## src/rtl/hazard_stall_ctrl_pkg.sv

```systemverilog
// Shared types for the ID-stage hazard/stall controller: FSM states, control bundle
// and the RUN-state default control values.
package hazard_pkg;

    typedef enum logic {
        RUN      = 1'b0,
        LU_STALL = 1'b1
    } state_e;

    localparam int REG_ZERO = 0;

    typedef struct packed {
        logic pc_write;
        logic if_id_write;
        logic mux_write;
        logic if_id_flush;
        logic freeze;
    } ctrl_t;

    function automatic ctrl_t run_ctrl();
        ctrl_t c;
        c.pc_write    = 1'b1;
        c.if_id_write = 1'b1;
        c.mux_write   = 1'b1;
        c.if_id_flush = 1'b0;
        c.freeze      = 1'b0;
        return c;
    endfunction

endpackage

```

## src/rtl/hazard_stall_ctrl_load_use_detect.sv

```systemverilog
// Combinational load-use comparator; also shared with the forwarding-unit checks.
module load_use_detect
    import hazard_pkg::*;
#(
    parameter int REG_ADDR_W = 5
) (
    input  logic                  i_mem_read,
    input  logic [REG_ADDR_W-1:0] i_rd,
    input  logic [REG_ADDR_W-1:0] i_rs1,
    input  logic [REG_ADDR_W-1:0] i_rs2,
    input  logic                  i_uses_rs2,
    output logic                  o_lu
);

    logic w_rd_nz;
    logic w_rs1_hit;
    logic w_rs2_hit;

    // x0 is hardwired zero, so a load targeting it can never produce a hazard
    assign w_rd_nz   = (i_rd != REG_ADDR_W'(REG_ZERO));
    assign w_rs1_hit = (i_rd == i_rs1);
    assign w_rs2_hit = i_uses_rs2 & (i_rd == i_rs2);
    assign o_lu      = i_mem_read & w_rd_nz & (w_rs1_hit | w_rs2_hit);

endmodule

```

## src/rtl/hazard_stall_ctrl.sv

```systemverilog
// ID-stage hazard/stall controller with Mealy outputs (bubble the instruction in ID this cycle).
// Optional perf counters enabled by defining HAZARD_PERF_CNT_EN.
module hazard_stall_ctrl
    import hazard_pkg::*;
#(
    parameter int REG_ADDR_W        = 5,
    parameter int LOAD_STALL_CYCLES = 1
`ifdef HAZARD_PERF_CNT_EN
    ,
    parameter int CNT_W             = 16
`endif
) (
    input  logic                  clk,
    input  logic                  reset_n,
    input  logic                  ID_EX_MemRead,
    input  logic [REG_ADDR_W-1:0] ID_EX_rd,
    input  logic [REG_ADDR_W-1:0] IF_ID_rs1,
    input  logic [REG_ADDR_W-1:0] IF_ID_rs2,
    input  logic                  IF_ID_uses_rs2,
    input  logic                  Branch_Taken,
    input  logic                  Mem_Busy,
`ifdef HAZARD_PERF_CNT_EN
    output logic [CNT_W-1:0]      stall_cycles,
    output logic [CNT_W-1:0]      flush_events,
`endif
    output logic                  PCWrite,
    output logic                  IF_ID_Write,
    output logic                  Mux_Write,
    output logic                  IF_ID_Flush,
    output logic                  Freeze
);

    localparam logic [1:0] STALL_INIT = 2'(LOAD_STALL_CYCLES - 1);

    state_e     r_state, w_next_state;
    logic [1:0] r_cnt, w_next_cnt;
    logic       w_lu;
    ctrl_t      w_ctrl;

    load_use_detect #(.REG_ADDR_W(REG_ADDR_W)) u_lu (
        .i_mem_read (ID_EX_MemRead),
        .i_rd       (ID_EX_rd),
        .i_rs1      (IF_ID_rs1),
        .i_rs2      (IF_ID_rs2),
        .i_uses_rs2 (IF_ID_uses_rs2),
        .o_lu       (w_lu)
    );

    always_ff @(posedge clk or negedge reset_n) begin
        if (!reset_n) begin
            r_state <= RUN;
            r_cnt   <= 2'd0;
        end else begin
            r_state <= w_next_state;
            r_cnt   <= w_next_cnt;
        end
    end

    // Mem_Busy holds everything: EX contents are frozen, so branch/lu are re-seen later
    always_comb begin
        w_next_state = r_state;
        w_next_cnt   = r_cnt;
        if (Mem_Busy) begin
            w_next_state = r_state;
        end else if (Branch_Taken) begin
            w_next_state = RUN;
            w_next_cnt   = 2'd0;
        end else if (r_state == LU_STALL) begin
            w_next_cnt = r_cnt - 2'd1;
            if (r_cnt == 2'd1) w_next_state = RUN;
        end else if (w_lu && (LOAD_STALL_CYCLES > 1)) begin
            w_next_state = LU_STALL;
            w_next_cnt   = STALL_INIT;
        end
    end

    always_comb begin
        w_ctrl = run_ctrl();
        if (!reset_n) begin
            w_ctrl = '0;
        end else if (Mem_Busy) begin
            w_ctrl.freeze      = 1'b1;
            w_ctrl.pc_write    = 1'b0;
            w_ctrl.if_id_write = 1'b0;
        end else if (Branch_Taken) begin
            w_ctrl.if_id_flush = 1'b1;
            w_ctrl.mux_write   = 1'b0;
        end else if ((r_state == LU_STALL) || w_lu) begin
            w_ctrl.pc_write    = 1'b0;
            w_ctrl.if_id_write = 1'b0;
            w_ctrl.mux_write   = 1'b0;
        end
    end

    assign PCWrite     = w_ctrl.pc_write;
    assign IF_ID_Write = w_ctrl.if_id_write;
    assign Mux_Write   = w_ctrl.mux_write;
    assign IF_ID_Flush = w_ctrl.if_id_flush;
    assign Freeze      = w_ctrl.freeze;

`ifdef HAZARD_PERF_CNT_EN
    logic [CNT_W-1:0] r_stall_cycles;
    logic [CNT_W-1:0] r_flush_events;

    always_ff @(posedge clk or negedge reset_n) begin
        if (!reset_n) begin
            r_stall_cycles <= '0;
            r_flush_events <= '0;
        end else if (!w_ctrl.freeze) begin
            if (!w_ctrl.mux_write && !Branch_Taken && (r_stall_cycles != '1))
                r_stall_cycles <= r_stall_cycles + 1'b1;
            if (w_ctrl.if_id_flush && (r_flush_events != '1))
                r_flush_events <= r_flush_events + 1'b1;
        end
    end

    assign stall_cycles = r_stall_cycles;
    assign flush_events = r_flush_events;
`endif

endmodule

```

## config.mk

```make
export PLATFORM = asap7
export DESIGN_NAME = hazard_stall_ctrl
export DESIGN_NICKNAME = d
export VERILOG_FILES = /design/src/rtl/hazard_stall_ctrl_pkg.sv /design/src/rtl/hazard_stall_ctrl_load_use_detect.sv /design/src/rtl/hazard_stall_ctrl.sv
export SDC_FILE = /design/constraint.sdc
export NUM_CORES = 1
export LEC_CHECK = 0
export BUFFER_PORTS_ARGS = -buffer_cell BUFx4_ASAP7_75t_R
export CAP_MARGIN = 10
export CORE_AREA = 1 1 5.1 5.3
export CORNER = BC
export DETAILED_ROUTE_END_ITERATION = 12
export DIE_AREA = 0 0 6.1 6.3
export PLACE_DENSITY = 0.67
export SLEW_MARGIN = 30
export SYNTH_ARGS = -nofsm -noshare
export SYNTH_HDL_FRONTEND = slang
export SYNTH_SLANG_ARGS = --single-unit
```

## constraint.sdc

```tcl
# times in ps, capacitances in fF
create_clock -name clk -period 270 [get_ports clk]
set_input_delay 54 -clock clk [delete_from_list [all_inputs] [get_ports clk]]
set_output_delay 54 -clock clk [all_outputs]
set_load 5 [all_outputs]
```

==> results.tsv <==
stage	metric	value	unit
outcome	status	completed	
power_and_ir_drop	power per cell area	8563	mW/mm^2
routing	residual DRC count	0	
clock_network	Post-CTS Setup Repair Bufs	0	
timing	number of setup violations in the final report	0	
routing	M3 layer wire length in the routed design	49	um
floorplanning	die area	38.43	um^2
synthesis	count of mapped cells out of synthesis	45	
timing	setup repair after global routing missed its margin	no	
timing	upper clock frequency limit	4566	MHz
worst_setup_path	cell with the largest stage delay on the worst path	OR4x1	
place	Post-DP HPWL	110.4	um
routing	number of vias per cell	4.733	
place	IO buf count	25	
synthesis	Syn Area/Cell	0.1241	um^2
global_routing	vias in the first global route	561	
worst_setup_path	largest fanout on the critical path	3	
worst_setup_path	most frequent CP cell	BUFx4	
timing	relative slew slack	89.95	%
worst_setup_path	peak per-stage delay on the critical path	27	ps
routing	drt first-iter violations	0	
clock_network	TritonCTS clock tree	done	
routing	number of search-and-repair iterations in the first detailed-routing pass	1	
clock_network	CTS hold repair buffers	0	
synthesis	async set or reset register ratio after synthesis	100.0	%
synthesis	list of most frequent post-synthesis cells	INVx1 (7), OA21x2 (5), XNOR2x1 (5), XNOR2x2 (5)	
timing	number of max-slew violations in the final report	0	
worst_setup_path	category of the critical setup timing path	in2out	
clock_network	total clock buffers created by CTS	3	
timing	Max Clock Skew	0.8723	ps
worst_setup_path	path depth of the worst reg2reg path	4	
floorplanning	Cell Rows	15	
routing	M4 WL post-DR	9	um
floorplanning	starting density of the core	34.04	%
flow_run	max-cap check violation count	0	
timing	Final Hold Viols	0	
timing	share of the cycle needed by the critical path after routing	81.12	%
worst_setup_path	CP Data Required Time	216	ps
finish	count of placed standard cells in the final layout, fillers left out	105	
global_routing	overall overflow remaining after global route	0	
routing	WL M2	32	um
clock_network	insertion delay to the later sink of the worst-skew pair	25	ps
place	Placed Instance Area	9.025	um^2
clock_network	maximum level of the CTS H-tree	1	
worst_setup_path	CP arrival	165	ps
finish	area grow syn2layout	66.84	%
clock_network	number of buffers on the longest clock path	2	
power_and_ir_drop	leakage dissipation	0.005676	uW
finish	final non-filler cell area	9.317	um^2
synthesis	leading area contributor after synthesis	DFFASRHQNx1	
finish	final layout net count	97	
global_routing	overall track demand over capacity in global routing	3.967	%
global_routing	first-pass GRT wire length	194	um
synthesis	leading post-synthesis cells by cell area	DFFASRHQNx1 (20%), XNOR2x1 (16%), XNOR2x2 (14%)	
clock_network	CTS clock-pin slew for the worst setup and hold paths	7	ps
finish	share of layout cells above drive strength 1	60.00	%
clock_network	sink count of the clock tree	3	
floorplanning	Ports	26	
floorplanning	x dimension of the die	6.100	um
clock_network	clock root buffer	BUFx2	
floorplanning	Core Area	16.40	um^2
synthesis	top-count cell post-synth	INVx1	
worst_setup_path	list of cells traversed by the critical path	BUFx4 -> OR4x1 -> OA21x2 -> OA22x2 -> OAI21x1 -> BUFx4	
routing	Antenna Violating Nets Remaining	0	
place	count of placed standard cells including taps	101	
synthesis	top_reg_cell synth	DFFASRHQNx1	
timing	Final TNS setup	0	ps
global_routing	maximum number of pins on one net before global-route repair	7	
routing	Routed Wire Length	116	um
synthesis	top cell type's share of synthesized area	20.37	%
routing	Wirelength per Cell	1.105	um
timing	final critical path time including I/O delays and setup	219.0	ps
power_and_ir_drop	Worst VDD drop	0.001203	V
worst_setup_path	type of element capturing the critical path	output port	
synthesis	share of synthesized area occupied by flip-flops and latches	20.37	%
timing	actual transition at the worst max-transition pin	32.16	ps
worst_hold_path	class of the tightest hold or removal check	in2async	
synthesis	netlist area before placement	5.584	um^2
floorplanning	die height	6.300	um
routing	via count of the routed design	497	
synthesis	flip-flop and latch count after synthesis	3	
worst_setup_path	kind of start point of the critical path	primary input	
synthesis	library cells used by synthesis	20	
clock_network	Gates resized, CTS repair	0	
finish	ant diodes	0	
synthesis	number of synthesis warnings	1	
place	RD Place Congestion	0.4934	
[cells by family (layout without fill, tap and decap cells)]
| family | Yosys count | in the layout | share of synthesized area [%] |
|---|---|---|---|
| compound gates | 12 | 12 | 23.50 |
| simple gates | 11 | 11 | 18.54 |
| xor+xnor | 10 | 10 | 30.03 |
| buf+inv | 8 | 36 | 6.789 |
| flops | 3 | 3 | 20.37 |
| other cells | 1 | 3 | 0.7833 |
[registers in the layout (all words and copies together) (netlist names)]
| name | count |
|---|---|
| r_state | 1 |
| r_cnt | 2 |
[power breakdown]
| part | internal, uW | switching [uW] |
|---|---|---|
| sequential | 11.5 | 0.755 |
| clock | 19.3 | 8.42 |
| combinational | 24.3 | 15.5 |
[path summary, 6_finish.rpt]
path | start | end | slack, ps
max | ID_EX_rd[4] | Mux_Write | 51
min | reset_n | r_cnt[1] | 27
max reg2reg | r_state | r_cnt[1] | 155
min reg2reg | r_cnt[1] | r_cnt[1] | 40
max in group asynchronous | reset_n | r_cnt[0] | 232
min in group clk | r_cnt[1] | r_cnt[1] | 40
[layout make-up]
class,instances,area [um^2]
clock buffer,4,0.2916
fill,95,7.086
inverter,7,0.3062
multi-input combinational,33,4.024
sequential,3,1.137
tap,30,0.8748
tie,3,0.1312
timing repair buffer,25,2.552
[through the flow]
step                util, %  worst slack (ps)  hold WS [ps]  total power, uW
floorplan                 -             60.93         37.10            34.32
global placement      55.02             50.97         39.03            52.37
detailed placement    55.02             51.02         39.80            52.52
CTS                   56.80             50.84         26.85            80.28
global route          56.80             46.84         27.31            81.92
finish                56.80             50.97         26.72            79.78
[layout by cell type (no fill, tap or decap), drive strengths merged]
cell and instances:
AND3 1, TIEHI 3, OA22 1, OR3 1, OA21 5, AOI21 1
OR4 2, NAND2 1, INV 7, AO21 2, XNOR2 10, OAI21 3
OR2 2, AND2 2, DFFASRHQN 3, AND4 1, BUF 29, AND5 1
[layer usage]
layer	global-route usage, %	part of all wire [%]	up-vias
M6	0	0	0
M2	6.488	28	238
M3	6.916	42	35
M5	5.441	21	0
M7	0	0	-
M1	-	-	199
M4	0.9174	7.8	25
[critical path, delay by kind of cell]
kind                   cells  cell delay (ps)
AND/OR/NAND/NOR            1               27
AO/OA/AOI/OAI              3               43
buffers and inverters      2               40
Power figures use the tool's default switching activity.
